**config.mk**
```make
export PLATFORM = ihp-sg13g2
export DESIGN_NAME = acc_bank
export DESIGN_NICKNAME = d
export VERILOG_FILES = /design/src/rtl/acc_bank_pkg.sv /design/src/rtl/acc_lane_adder.sv /design/src/rtl/acc_bank.sv
export SDC_FILE = /design/constraint.sdc
export NUM_CORES = 1
export LEC_CHECK = 0
export BUFFER_PORTS_ARGS = -buffer_cell sg13g2_buf_2
export CELL_PAD_IN_SITES_DETAIL_PLACEMENT = 1
export CELL_PAD_IN_SITES_GLOBAL_PLACEMENT = 2
export CORE_MARGIN = 20
export CORE_UTILIZATION = 46
export DETAILED_ROUTE_END_ITERATION = 10
export PLACE_DENSITY_LB_ADDON = 0.3
export RECOVER_POWER = 50
export SLEW_MARGIN = 20
export SYNTH_ARGS = -nofsm -noshare
export SYNTH_HDL_FRONTEND = slang
export SYNTH_SLANG_ARGS = --single-unit
```
**constraint.sdc**
```tcl
create_clock -name clk -period 8.91 [get_ports clk]
set_input_delay 0.891 -clock clk [delete_from_list [all_inputs] [get_ports clk]]
set_output_delay 0.891 -clock clk [all_outputs]
set_load 0.01 [all_outputs]
```
**src/rtl/acc_bank_pkg.sv**
```systemverilog
// Shared encodings and lane-geometry helpers for the accumulator bank.
// Lanes are built from four equal segments; these helpers say, for a given
// mode, which segment starts a lane, which one ends it, and which lane it is.
package acc_bank_pkg;

  typedef enum logic [1:0] {
    OpAcc   = 2'd0,
    OpLoad  = 2'd1,
    OpDrain = 2'd2,
    OpNop   = 2'd3
  } op_e;

  typedef enum logic [1:0] {
    Mode1x32 = 2'd0,
    Mode2x16 = 2'd1,
    Mode4x8  = 2'd2,
    ModeRsvd = 2'd3
  } mode_e;

  localparam int unsigned NumSeg = 4;

  // Segment index holding the sign bit of the lane that contains seg.
  function automatic logic [1:0] lane_top(input logic [1:0] mode, input logic [1:0] seg);
    logic [1:0] top;
    case (mode)
      Mode2x16: top = {seg[1], 1'b1};
      Mode4x8:  top = seg;
      default:  top = 2'd3;  // 1x32 and the reserved encoding
    endcase
    return top;
  endfunction

  // Lane number (flag bit) owning segment seg.
  function automatic logic [1:0] lane_idx(input logic [1:0] mode, input logic [1:0] seg);
    logic [1:0] idx;
    case (mode)
      Mode2x16: idx = {1'b0, seg[1]};
      Mode4x8:  idx = seg;
      default:  idx = 2'd0;
    endcase
    return idx;
  endfunction

  // True when seg is the least significant segment of its lane (carry-in killed).
  function automatic logic seg_is_lsb(input logic [1:0] mode, input logic [1:0] seg);
    logic lsb;
    case (mode)
      Mode2x16: lsb = ~seg[0];
      Mode4x8:  lsb = 1'b1;
      default:  lsb = (seg == 2'd0);
    endcase
    return lsb;
  endfunction

endpackage

```
**src/rtl/acc_lane_adder.sv**
```systemverilog
// Lane-splittable adder: 1x32, 2x16 or 4x8 signed lanes with carry kill at
// lane boundaries and per-lane signed overflow detect.
// Build option: define ACC_SAT_EN to clamp overflowing lanes to their signed
// max/min; otherwise lanes wrap. Overflow flags are produced either way.
module acc_lane_adder
  import acc_bank_pkg::*;
#(
  parameter int unsigned MAC_MIN_WIDTH = 8,
  parameter int unsigned MAC_ACC_WIDTH = 4 * MAC_MIN_WIDTH
) (
  input  logic [MAC_ACC_WIDTH-1:0] a,
  input  logic [MAC_ACC_WIDTH-1:0] b,
  input  logic [1:0]               mode,
  output logic [MAC_ACC_WIDTH-1:0] sum,
  output logic [3:0]               ovf
);

  localparam int unsigned Sw = MAC_MIN_WIDTH;

  logic [MAC_ACC_WIDTH-1:0] raw;
  logic [Sw:0]              seg_sum;
  logic                     carry;
  logic                     seg_cin;

  // Segment-wise ripple; the carry between segments is dropped at lane starts.
  always_comb begin
    raw     = '0;
    seg_sum = '0;
    carry   = 1'b0;
    seg_cin = 1'b0;
    for (int s = 0; s < NumSeg; s++) begin
      seg_cin = seg_is_lsb(mode, 2'(s)) ? 1'b0 : carry;
      seg_sum = {1'b0, a[s*Sw +: Sw]} + {1'b0, b[s*Sw +: Sw]} + {{Sw{1'b0}}, seg_cin};
      raw[s*Sw +: Sw] = seg_sum[Sw-1:0];
      carry = seg_sum[Sw];
    end
  end

  // Signed overflow per lane: operands agree in sign, result does not.
  always_comb begin
    ovf = 4'b0;
    for (int s = 0; s < NumSeg; s++) begin
      if (lane_top(mode, 2'(s)) == 2'(s)) begin
        if ((a[s*Sw+Sw-1] == b[s*Sw+Sw-1]) && (raw[s*Sw+Sw-1] != a[s*Sw+Sw-1])) begin
          ovf[lane_idx(mode, 2'(s))] = 1'b1;
        end
      end
    end
  end

`ifdef ACC_SAT_EN
  logic [1:0] top;
  logic       neg;

  // Clamp: the operand sign of an overflowing lane selects max or min.
  always_comb begin
    sum = raw;
    top = 2'd0;
    neg = 1'b0;
    for (int s = 0; s < NumSeg; s++) begin
      top = lane_top(mode, 2'(s));
      neg = a[32'(top)*Sw+Sw-1];
      if (ovf[lane_idx(mode, 2'(s))]) begin
        sum[s*Sw +: Sw] = (top == 2'(s)) ? {neg, {(Sw-1){~neg}}} : {Sw{~neg}};
      end
    end
  end
`else
  // Wrapping lanes: the raw segmented sum is the result.
  always_comb begin
    sum = raw;
  end
`endif

endmodule

```
**src/rtl/acc_bank.sv**
```systemverilog
// Multi-entry lane-splittable accumulator bank with valid/ready request and
// drain ports. One request stage feeds a read-modify-write on a register-array
// bank; DRAIN results sit in an output register until accepted downstream.
// Build option: ACC_SAT_EN (saturating lanes, see acc_lane_adder).
module acc_bank
  import acc_bank_pkg::*;
#(
  parameter int unsigned MAC_MIN_WIDTH = 8,
  parameter int unsigned MAC_ACC_WIDTH = 4 * MAC_MIN_WIDTH,
  parameter int unsigned NUM_ACC       = 4,
  parameter int unsigned ADDR_W        = $clog2(NUM_ACC)
) (
  input  logic                     clk,
  input  logic                     rst,
  input  logic                     in_valid,
  output logic                     in_ready,
  input  logic [1:0]               in_op,
  input  logic [1:0]               in_mode,
  input  logic [ADDR_W-1:0]        in_addr,
  input  logic [MAC_ACC_WIDTH-1:0] in_data,
  output logic                     out_valid,
  input  logic                     out_ready,
  output logic [ADDR_W-1:0]        out_addr,
  output logic [MAC_ACC_WIDTH-1:0] out_data,
  output logic [3:0]               out_ovf
);

  // Request stage
  logic                     st_valid_q;
  op_e                      st_op_q;
  logic [1:0]               st_mode_q;
  logic [ADDR_W-1:0]        st_addr_q;
  logic [MAC_ACC_WIDTH-1:0] st_data_q;

  // Bank state
  logic [MAC_ACC_WIDTH-1:0] bank_q  [NUM_ACC];
  logic [3:0]               flags_q [NUM_ACC];

  // Output register
  logic                     out_valid_q;
  logic [ADDR_W-1:0]        out_addr_q;
  logic [MAC_ACC_WIDTH-1:0] out_data_q;
  logic [3:0]               out_ovf_q;

  logic                     exec;
  logic                     accept;
  logic                     addr_ok;
  logic [MAC_ACC_WIDTH-1:0] rd_bank;
  logic [3:0]               rd_flags;
  logic [MAC_ACC_WIDTH-1:0] add_sum;
  logic [3:0]               add_ovf;

  // A staged DRAIN may only execute if the output register is free or leaving.
  always_comb begin
    exec     = st_valid_q && !(st_op_q == OpDrain && out_valid_q && !out_ready);
    in_ready = !st_valid_q || exec;
    accept   = in_valid && in_ready;
  end

  // Bank read for the staged address; out-of-range addresses read as zero.
  always_comb begin
    addr_ok  = (32'(st_addr_q) < NUM_ACC);
    rd_bank  = '0;
    rd_flags = 4'b0;
    if (addr_ok) begin
      rd_bank  = bank_q[st_addr_q];
      rd_flags = flags_q[st_addr_q];
    end
  end

  acc_lane_adder #(
    .MAC_MIN_WIDTH (MAC_MIN_WIDTH),
    .MAC_ACC_WIDTH (MAC_ACC_WIDTH)
  ) u_adder (
    .a    (rd_bank),
    .b    (st_data_q),
    .mode (st_mode_q),
    .sum  (add_sum),
    .ovf  (add_ovf)
  );

  // Stage register: load on handshake, empty once executed.
  always_ff @(posedge clk or posedge rst) begin
    if (rst) begin
      st_valid_q <= 1'b0;
      st_op_q    <= OpNop;
      st_mode_q  <= 2'd0;
      st_addr_q  <= '0;
      st_data_q  <= '0;
    end else if (accept) begin
      st_valid_q <= 1'b1;
      st_op_q    <= op_e'(in_op);
      st_mode_q  <= in_mode;
      st_addr_q  <= in_addr;
      st_data_q  <= in_data;
    end else if (exec) begin
      st_valid_q <= 1'b0;
    end
  end

  // Bank and sticky flag updates for the executing request.
  always_ff @(posedge clk or posedge rst) begin
    if (rst) begin
      for (int i = 0; i < NUM_ACC; i++) begin
        bank_q[i]  <= '0;
        flags_q[i] <= 4'b0;
      end
    end else if (exec && addr_ok) begin
      unique case (st_op_q)
        OpAcc: begin
          bank_q[st_addr_q]  <= add_sum;
          flags_q[st_addr_q] <= rd_flags | add_ovf;
        end
        OpLoad: begin
          bank_q[st_addr_q]  <= st_data_q;
          flags_q[st_addr_q] <= 4'b0;
        end
        OpDrain: begin
          bank_q[st_addr_q]  <= '0;
          flags_q[st_addr_q] <= 4'b0;
        end
        OpNop: ;
      endcase
    end
  end

  // Output register: a new DRAIN overwrites; otherwise clear on acceptance.
  always_ff @(posedge clk or posedge rst) begin
    if (rst) begin
      out_valid_q <= 1'b0;
      out_addr_q  <= '0;
      out_data_q  <= '0;
      out_ovf_q   <= 4'b0;
    end else if (exec && st_op_q == OpDrain) begin
      out_valid_q <= 1'b1;
      out_addr_q  <= st_addr_q;
      out_data_q  <= rd_bank;
      out_ovf_q   <= rd_flags;
    end else if (out_valid_q && out_ready) begin
      out_valid_q <= 1'b0;
    end
  end

  assign out_valid = out_valid_q;
  assign out_addr  = out_addr_q;
  assign out_data  = out_data_q;
  assign out_ovf   = out_ovf_q;

endmodule

```
==> results.toml, run 1 <==
[final_layout]
nNetsFinal = 1318
fillers = 2884
final_cell_area_um2 = 23500
syn2layout_area_growth_pct = 8.70
drive_gt1_share_pct = 6.27
diodes = 0
seqCellArea_um2 = 10900
multi_input_area_um2 = 9520

[clock_network]
ctsHoldBuffers = 0
cts_root_buffer = "buf_8"
clock_latency_ns = 0.31
cts_inserted_buffers = 33
cts.sinks = 222
clk_path_buf_depth = 3
postCtsSetupBuffers = 0
cts_tree = "done"
cts-resized-gates = 0
h-tree-depth = 2
cts.clk_slew.worst_paths_ns = 0.03

[setup_path]
path_max_fanout = 8
arrival_ns = 4.00
worst_setup_path_end_kind = "flop"
required_ns = 9.09
reg2reg_depth = 16
cp-start-kind = "flop"
critPathKind = "reg2reg"

[timing]
finClkSkew_ns = 0.00476
maxSlewViolCount = 0
setup_viol = 0
hold_violations = 0
fanout_violations = 0
layout_min_cycle_time_ns = 3.82
tightest_slew_ns = 0.482
fin_crit_sh_pct = 42.9
max_slew_margin_pct = 80.8
rsz0062_at_grt = "no"
fmax_ghz = 0.262
fin_setup_tns_ns = 0

[logic_synthesis]
synth_top_area_share_pct = 50.4
synth-compound-area-share_pct = 11.7
synth_area_um2 = 21600
syn_inst = 1152
synth_comb_area_leader = "multiplexers"
synth_mux_area_share_pct = 17.5
synth-xor-area-share_pct = 1.95
ys.flop_type = "dfrbpq_1"
post-synth-top-count-cell = "dfrbpq_1"
synth_simple_gate_area_share_pct = 12.9
yosysUniqueCellTypes = 33
synth_area_leaders = "dfrbpq_1 50%, mux2_1 11%, mux4_1 6.2%"
synth_nets = 1194
ys_ff_latch = 222
yosysSeqAreaShare_pct = 50.4
synth_top_area_cell = "dfrbpq_1"
yosys-top-cells-count = "222 x dfrbpq_1, 145 x o21ai_1, 138 x nand2_1, 135 x mux2_1, 87 x buf_1"
ys_warn_count = 1
syn_avg_cell_area_um2 = 18.7

[grt]
grt_max_degree = 9
grt_pass1_vias = 9653
busiest_layer = "Metal2"
grt_first_pass_wirelength_mm = 68.7
grtUsagemetal3_pct = 14.6
grtUsageTotal_pct = 8.85
grt_use_metal4_pct = 0
grt-ovfl-total = 0
antenna_found_initial = 0
grtUsagemetal2_pct = 21.5

[die]
taps = 0
io_pins = 82
die_w_um = 257
dieHeight_um = 257
core_area_um2 = 45700
initial_core_util_pct = 47.2
die-area_um2 = 65900
num_rows = 56

[job]
cap_violations = 0

[hold_path]
hp-class = "reg2reg"
hold_depth = 2

[detailed_routing]
postRouteAntennaNets = 0
drt_first_pass_iters = 4
drt-wirelength-per-cell_um = 34.8
drc = 0
dr_wl_metal4_um = 463
drt_iter0_markers = 370
dr_wl_metal3_mm = 20.2
routed_wl_mm = 44.4
viasPerCell = 6.89
metal2_length_mm = 23.8
num_vias = 8791

[pwr]
powerDensity_nw_per_um2 = 167
p_leak_nw = 1430
vdd_drop_max_mv = 3.49

[placed_design]
io_buffer_count = 81
placed_area_um2 = 22100
routabilityCongestion = 0.473
hpwl_mm = 34.4

[run_status]
status = "completed"
[final timing paths]
| path | start | endpoint | slack [ns] |
|---|---|---|---|
| min in group asynchronous | rst | st_mode_q[1] | 0.87 |
| setup / recovery | st_addr_q[0] | flags_q[5] | 5.09 |
| setup reg to reg | st_addr_q[0] | flags_q[5] | 5.09 |
| hold / removal | bank_q[127] | bank_q[127] | 0.28 |
| max in group asynchronous | rst | out_data[21] | 6.41 |
| hold reg to reg | bank_q[127] | bank_q[127] | 0.28 |
[cells by family (layout without fill, tap and decap cells)]
logic type | after synthesis | in the layout
simple gates | 335 | 335
compound gates | 258 | 258
flops | 222 | 222
mux | 170 | 170
buf+inv | 138 | 261
xor+xnor | 29 | 29
[per-stage QoR]
step,setup WS [ns],total power [mW],util [%],hold WS [ns],instances
3_3_place_gp,5.24,3.14,48.4,0.271,1241
3_5_place_dp,5.13,3.18,48.4,0.277,1241
2_1_floorplan,4.05,2.89,-,0.261,1152
6_report,5.09,3.93,51.3,0.282,1275
4_1_cts,5.09,3.96,51.5,0.284,1275
5_1_grt,4.73,4.13,51.3,0.297,1275
[state kept, by name, summed over array words and instances, names as in the netlist]
register,count
st_valid_q,1
st_data_q,32
st_mode_q,2
flags_q,16
out_addr,2
bank_q,128
st_addr_q,2
out_valid,1
out_data,32
st_op_q,2
out_ovf,4
[critical path: stages, from the launching register on]
cell and delay (ns):
dfrbpq_1 0.17, buf_1 0.26, buf_1 0.32, buf_1 0.26, mux4_1 0.36, and2_1 0.15, nor4_1 0.33, and4_1 0.23
nand3_1 0.20, nand4_1 0.13, nand4_1 0.20, and3_1 0.18, o21ai_1 0.13, nand4_1 0.13, a21o_2 0.18, a221oi_1 0.31
o21ai_1 0.12
[layout make-up]
class | count | share of cell area [%]
repair buffers | 198 | 6.45
multi-input cells | 792 | 40.6
flip-flops and latches | 222 | 46.4
clock inverters | 1 | 0.0309
clock buffers | 33 | 5.92
inverters | 29 | 0.673
[where the power goes]
group          internal [mW]  switching, mW  total, mW
registers               1.88          0.145       2.03
logic                  0.484          0.635       1.12
clock network          0.495          0.285      0.781
total                   2.86           1.07       3.93
[cell usage in the layout, fill, tap and decap left out, drive strengths merged, types with 10 or more instances in the layout]
cell type,instances
buf,231
dfrbpq,222
o21ai,145
nand2,138
mux2,135
nor2,76
a21oi,54
mux4,35
inv,30
nand3,26
a22oi,25
a21o,25
and2,18
xnor2,16
xor2,13
nor3,13
nand4,11
or2,10
[per-layer routing]
layer / part of all wire [%] / vias to the layer above
Metal3: 45 / 74
Metal4: 1.0 / 0
Metal5: 0 / -
Metal2: 54 / 4211
Metal1: - / 4506
Power figures use the tool's default switching activity.
==> inputs of run 2 (changes only) <==
- CORE_UTILIZATION: 46 -> 39
- clock period: 8.91 -> 3.2 ns (I/O delays scaled with it)
==> results.toml, run 2 (synthesized netlist as in run 1, its figures left out) <==
[die]
num_rows = 61
die_w_um = 275
core_area_um2 = 54100
dieHeight_um = 275
io_pins = 82
initial_core_util_pct = 39.9
die-area_um2 = 75800
taps = 0

[setup_path]
cpPeakStageDelay_ns = 0.24
cp-start-kind = "flop"
worst_setup_path_end_kind = "flop"
crit_path_frequent_cell = "nand4_1"
required_ns = 3.38
path_max_fanout = 7
crit_family = "simple AND/OR/NAND/NOR gates"
r2r-start = "st_addr_q[0]"
worst-path-buf-inv = 3
r2r_setup_slack_ns = 0.25
worstReg2RegEnd = "flags_q[5]"
critPathKind = "reg2reg"
slowest_stage = "mux4_1"
arrival_ns = 3.13
reg2reg_depth = 16
cp_cell_sequence = "buf_8 -> buf_1 -> mux4_1 -> nor2_1 -> nor4_2 -> and4_1 -> nand3_1 -> nand4_1 -> nand4_1 -> and3_2 -> o21ai_1 -> nand4_1 -> a21o_2 -> a221oi_1 -> buf_2 -> o21ai_1"

[timing]
setup_slack_ns = 0.250
fmax_ghz = 0.339
fin_setup_tns_ns = 0
tightest_slew_ns = 0.398
fin_crit_sh_pct = 92.2
fanout_violations = 0
maxSlewViolCount = 0
max_slew_margin_pct = 84.1
rsz0062_at_grt = "no"
hold_violations = 0
setup_viol = 0
finClkSkew_ns = 0.00658
layout_min_cycle_time_ns = 2.95

[clock_network]
cts_inserted_buffers = 33
cts_tree = "done"
clk_path_buf_depth = 3
clock_latency_ns = 0.31
h-tree-depth = 2
cts.sinks = 222
cts.clk_slew.worst_paths_ns = 0.03
cts_root_buffer = "buf_8"

[hold_path]
hp-class = "in2reg"
holdCritStartpoint = "in_op[1]"
hold_end = "st_op_q[1]"
hold_depth = 2

[grt]
antenna_found_initial = 0
busiest_layer = "Metal2"
grtUsagemetal2_pct = 19.3
grt-ovfl-total = 0
grtUsageTotal_pct = 7.93
grt_max_degree = 9
grt_pass1_vias = 9756
grtUsagemetal3_pct = 13.0
grt_first_pass_wirelength_mm = 71.1
grt_use_metal4_pct = 0

[pwr]
vdd_drop_max_mv = 4.80
p_leak_nw = 1930
powerDensity_nw_per_um2 = 464
switchingPower_mw = 3.02
p_clk_share_pct = 19.7
intPower_mw = 8.05
switching_share_pct = 27.3
pwr-share-comb_pct = 29.4
seq_power_share_pct = 50.9

[final_layout]
fillers = 3546
mostFrequentLayoutCells = "220 x dfrbpq_1, 184 x buf_1, 145 x o21ai_1"
drive_gt1_share_pct = 7.81
final_cell_area_um2 = 23900
diodes = 0
multi_input_area_um2 = 9550
largest_register = "bank_q"
seqCellArea_um2 = 10900
largest_register_ffs = 128
syn2layout_area_growth_pct = 10.6
nNetsFinal = 1362
stdcell_count = 1319
mostFrequentLayoutCell = "dfrbpq_1"

[placed_design]
place_ws_ns = 0.0105
placed_area_um2 = 22400
hpwl_mm = 36.2
routabilityCongestion = 0.479
io_buffer_count = 81
dp_cells = 1272

[detailed_routing]
viasPerCell = 6.81
drt-wirelength-per-cell_um = 35.3
postRouteAntennaNets = 0
num_vias = 8978
drt_iter0_markers = 312
drt_first_pass_iters = 4
drc = 0
routed_wl_mm = 46.5

[run_status]
status = "completed"

[job]
cap_violations = 0
-- run 2: worst reg2reg max path: cells and delay by family, from the launching register on --
kind / cells / stage delay (ns)
and+or+nand+nor: 8 / 1.36
AOI/OAI and AO/OA: 4 / 0.59
buffers and inverters: 3 / 0.43
muxes: 1 / 0.24
DFF: 1 / 0.21
-- run 2: layer usage --
layer | share of wire, % | up-vias | wire [um]
Metal5 | 0 | - | 0
Metal4 | 0.98 | 0 | 458
Metal3 | 45 | 53 | 21000
Metal2 | 54 | 4340 | 25100
Metal1 | - | 4585 | -
-- run 2: layout make-up --
| cell class | instances | share of cell area (%) |
|---|---|---|
| timing repair buffer | 242 | 7.98 |
| multi-input combinational | 792 | 40.0 |
| clock inverter | 1 | 0.0304 |
| sequential | 222 | 45.5 |
| clock buffer | 33 | 5.81 |
| inverter | 29 | 0.661 |
-- run 2: timing repair --
item,in CTS,in global routing
resized for setup,0,11
hold buffers,0,0
endpoints found under the setup margin,3,47
pin swaps,1,11
setup buffers,3,10
-- run 2: metrics by stage --
step	total power, mW	hold WS, ns	utilization [%]
2_1_floorplan	8.01	0.261	-
5_1_grt	11.7	0.138	44.1
3_3_place_gp	8.85	0.271	41.4
4_1_cts	11.1	0.156	44.1
6_report	11.1	0.165	44.1
3_5_place_dp	8.92	0.276	41.4
-- run 2: worst max path at each step --
stage,from,end,slack (ns),cells past startpoint
2_1_floorplan,st_addr_q[0],flags_q[13],0.64,17
4_1_cts,st_addr_q[1],flags_q[5],0.01,16
3_3_place_gp,st_addr_q[0],flags_q[9],0.14,17
6_report,st_addr_q[0],flags_q[5],0.25,16
5_1_grt,st_addr_q[0],bank_q[63],0.02,22
3_5_place_dp,st_addr_q[1],flags_q[5],0.01,15
-- run 2: power groups by stage --
| stage | Sequential (mW) | Clock (mW) | Combinational (mW) |
|---|---|---|---|
| detailed placement | 5.67 | 0 | 3.25 |
| global placement | 5.67 | 0 | 3.18 |
| finish | 5.64 | 2.18 | 3.26 |
| global route | 5.73 | 2.29 | 3.65 |
| floorplan | 5.57 | 0 | 2.44 |
| CTS | 5.65 | 2.19 | 3.29 |
==> inputs of run 3 (changes only) <==
- ABC_AREA: not set -> 1
- CORE_UTILIZATION: 39 -> 37
==> results.toml, run 3 <==
[die]
dieHeight_um = 271
die-area_um2 = 73600
initial_core_util_pct = 37.8
num_rows = 60
taps = 0
die_w_um = 271
core_area_um2 = 52400
io_pins = 82

[pwr]
total_power_mw = 10.7
p_clk_share_pct = 20.5
powerDensity_nw_per_um2 = 442
intPower_mw = 7.92
switching_share_pct = 26.0
switchingPower_mw = 2.78
vdd_drop_max_mv = 12.1
p_leak_nw = 1750
pwr-share-comb_pct = 27.9
seq_power_share_pct = 51.6

[timing]
setup_viol = 76
rsz0062_at_grt = "yes"
tightest_slew_ns = 0.741
hold_violations = 0
max_slew_margin_pct = 70.5
layout_min_cycle_time_ns = 4.09
hold_ws_ns = 0.154
fanout_violations = 0
maxSlewViolCount = 0
fin_crit_sh_pct = 128
setup_slack_ns = -0.888
fmax_ghz = 0.245
finClkSkew_ns = 0.0130

[clock_network]
cts.sinks = 222
cts_root_buffer = "buf_8"
clock_latency_ns = 0.31
cts_tree = "done"
ctsHoldBuffers = 0
cts_inserted_buffers = 33
clk_path_buf_depth = 3
h-tree-depth = 2
cts.clk_slew.worst_paths_ns = 0.03

[detailed_routing]
viasPerCell = 6.12
drc = 0
dr_wl_metal3_mm = 21.1
postRouteAntennaNets = 0
metal2_length_mm = 27.2
routed_wl_mm = 49.4
drt_iter0_markers = 461
drt-wirelength-per-cell_um = 31.5
dr_wl_metal4_mm = 1.05
drt_first_pass_iters = 5
num_vias = 9587

[final_layout]
mostFrequentLayoutCell = "buf_1"
largest_register = "bank_q"
syn2layout_area_growth_pct = 22.4
nNetsFinal = 1609
largest_register_ffs = 128
diodes = 0
mostFrequentLayoutCells = "378 x buf_1, 220 x dfrbpq_1, 140 x nand2_1"
drive_gt1_share_pct = 11.0

[run_status]
failed_checks = "setup timing"
status = "finished with violations"

[setup_path]
critPathKind = "reg2reg"
cpPeakStageDelay_ns = 0.24
arrival_ns = 4.27
slowest_stage = "dfrbpq_2"
cp-start-kind = "flop"
crit_path_frequent_cell = "nand2_2"
worst-path-buf-inv = 17
worst_setup_path_end_kind = "flop"
crit_family = "simple AND/OR/NAND/NOR gates"
path_max_fanout = 5
required_ns = 3.38

[logic_synthesis]
synth_area_leaders = "dfrbpq_1 55%, mux2_1 11%, nand2_1 5.9%"
syn_inst = 1140
yosysSeqAreaShare_pct = 55.0
ys_ff_latch = 222
synth_nets = 1182
syn_avg_cell_area_um2 = 17.4
synth_top_area_cell = "dfrbpq_1"
synth_top_area_share_pct = 55.0
post-synth-top-count-cell = "dfrbpq_1"
yosysUniqueCellTypes = 27
ys_warn_count = 1
ys.flop_type = "dfrbpq_1"
yosys-top-cells-count = "222 x dfrbpq_1, 161 x nand2_1, 119 x mux2_1, 110 x nor2_1, 95 x inv_1"
synth_area_um2 = 19800

[hold_path]
hp-class = "in2reg"

[placed_design]
hpwl_mm = 34.3
io_buffer_count = 81
routabilityCongestion = 0.493

[grt]
grt_first_pass_wirelength_mm = 77.8
grt-ovfl-total = 0
grtUsageTotal_pct = 9.05
antenna_found_initial = 0
grt_max_degree = 9
grt_pass1_vias = 10700

[job]
cap_violations = 0
==> run 3: cells by family (layout without fill, tap and decap cells) <==
kind of cell,Yosys count,in the layout,synth area share [%]
flops,222,222,55.0
mux,119,119,10.9
compound gates,210,210,10.5
buf+inv,152,578,5.22
xor+xnor,12,12,0.880
simple gates,425,425,17.5
==> run 3: stage by stage <==
stage                     instances  TNS [ns]  util (%)  setup slack [ns]  instance area (um2)
after floorplan                1140     -2.95         -            -0.177                19800
after CTS                      1592    -26.68      46.6            -0.514                24400
after global routing           1566    -69.07      46.2             -1.21                24200
final                          1566    -44.21      46.2            -0.888                24200
after global placement         1390    -15.12      41.5            -0.466                21700
after detailed placement       1390    -20.42      41.5            -0.590                21700
==> run 3: power groups by stage <==
stage	Sequential [mW]	Clock [mW]	Combinational (mW)
4_1_cts	5.52	2.20	2.91
6_report	5.52	2.19	2.99
5_1_grt	5.59	2.31	3.33
3_5_place_dp	5.54	0	2.55
2_1_floorplan	5.49	0	1.61
3_3_place_gp	5.52	0	2.48
==> run 3: final cells by class <==
| class | instances | area (um2) |
|---|---|---|
| Sequential cell | 222 | 10900 |
| Timing Repair Buffer | 445 | 3390 |
| Fill cell | 3596 | 28100 |
| Inverter | 99 | 572 |
| Clock buffer | 33 | 1390 |
| Clock inverter | 1 | 7.26 |
| Multi-Input combinational cell | 766 | 7980 |
==> run 3: path summary, 6_finish.rpt <==
| kind | startpoint | end | slack (ns) | cells after the start |
|---|---|---|---|---|
| max in group asynchronous | rst | bank_q[102] | 1.82 | 6 |
| worst max-delay path | st_addr_q[0] | bank_q[116] | -0.89 | 51 |
| worst max register to register | st_addr_q[0] | bank_q[116] | -0.89 | 51 |
| worst min register to register | out_data[16] | out_data[16] | 0.29 | 2 |
| min in group asynchronous | rst | st_data_q[12] | 0.41 | 2 |
| worst min-delay path | in_op[0] | st_op_q[0] | 0.15 | 2 |
==> run 3: metal layers <==
layer	global-route usage, %	vias up	share of wire (%)
Metal5	0	-	0
Metal4	0.524	0	2.1
Metal3	13.7	120	43
Metal2	23.0	4596	55
Metal1	-	4871	-
==> run 3: repair_timing <==
item	CTS	global route
pin swaps	17	18
setup buffers	172	31
setup endpoints to repair	56	92
resized for setup	14	18
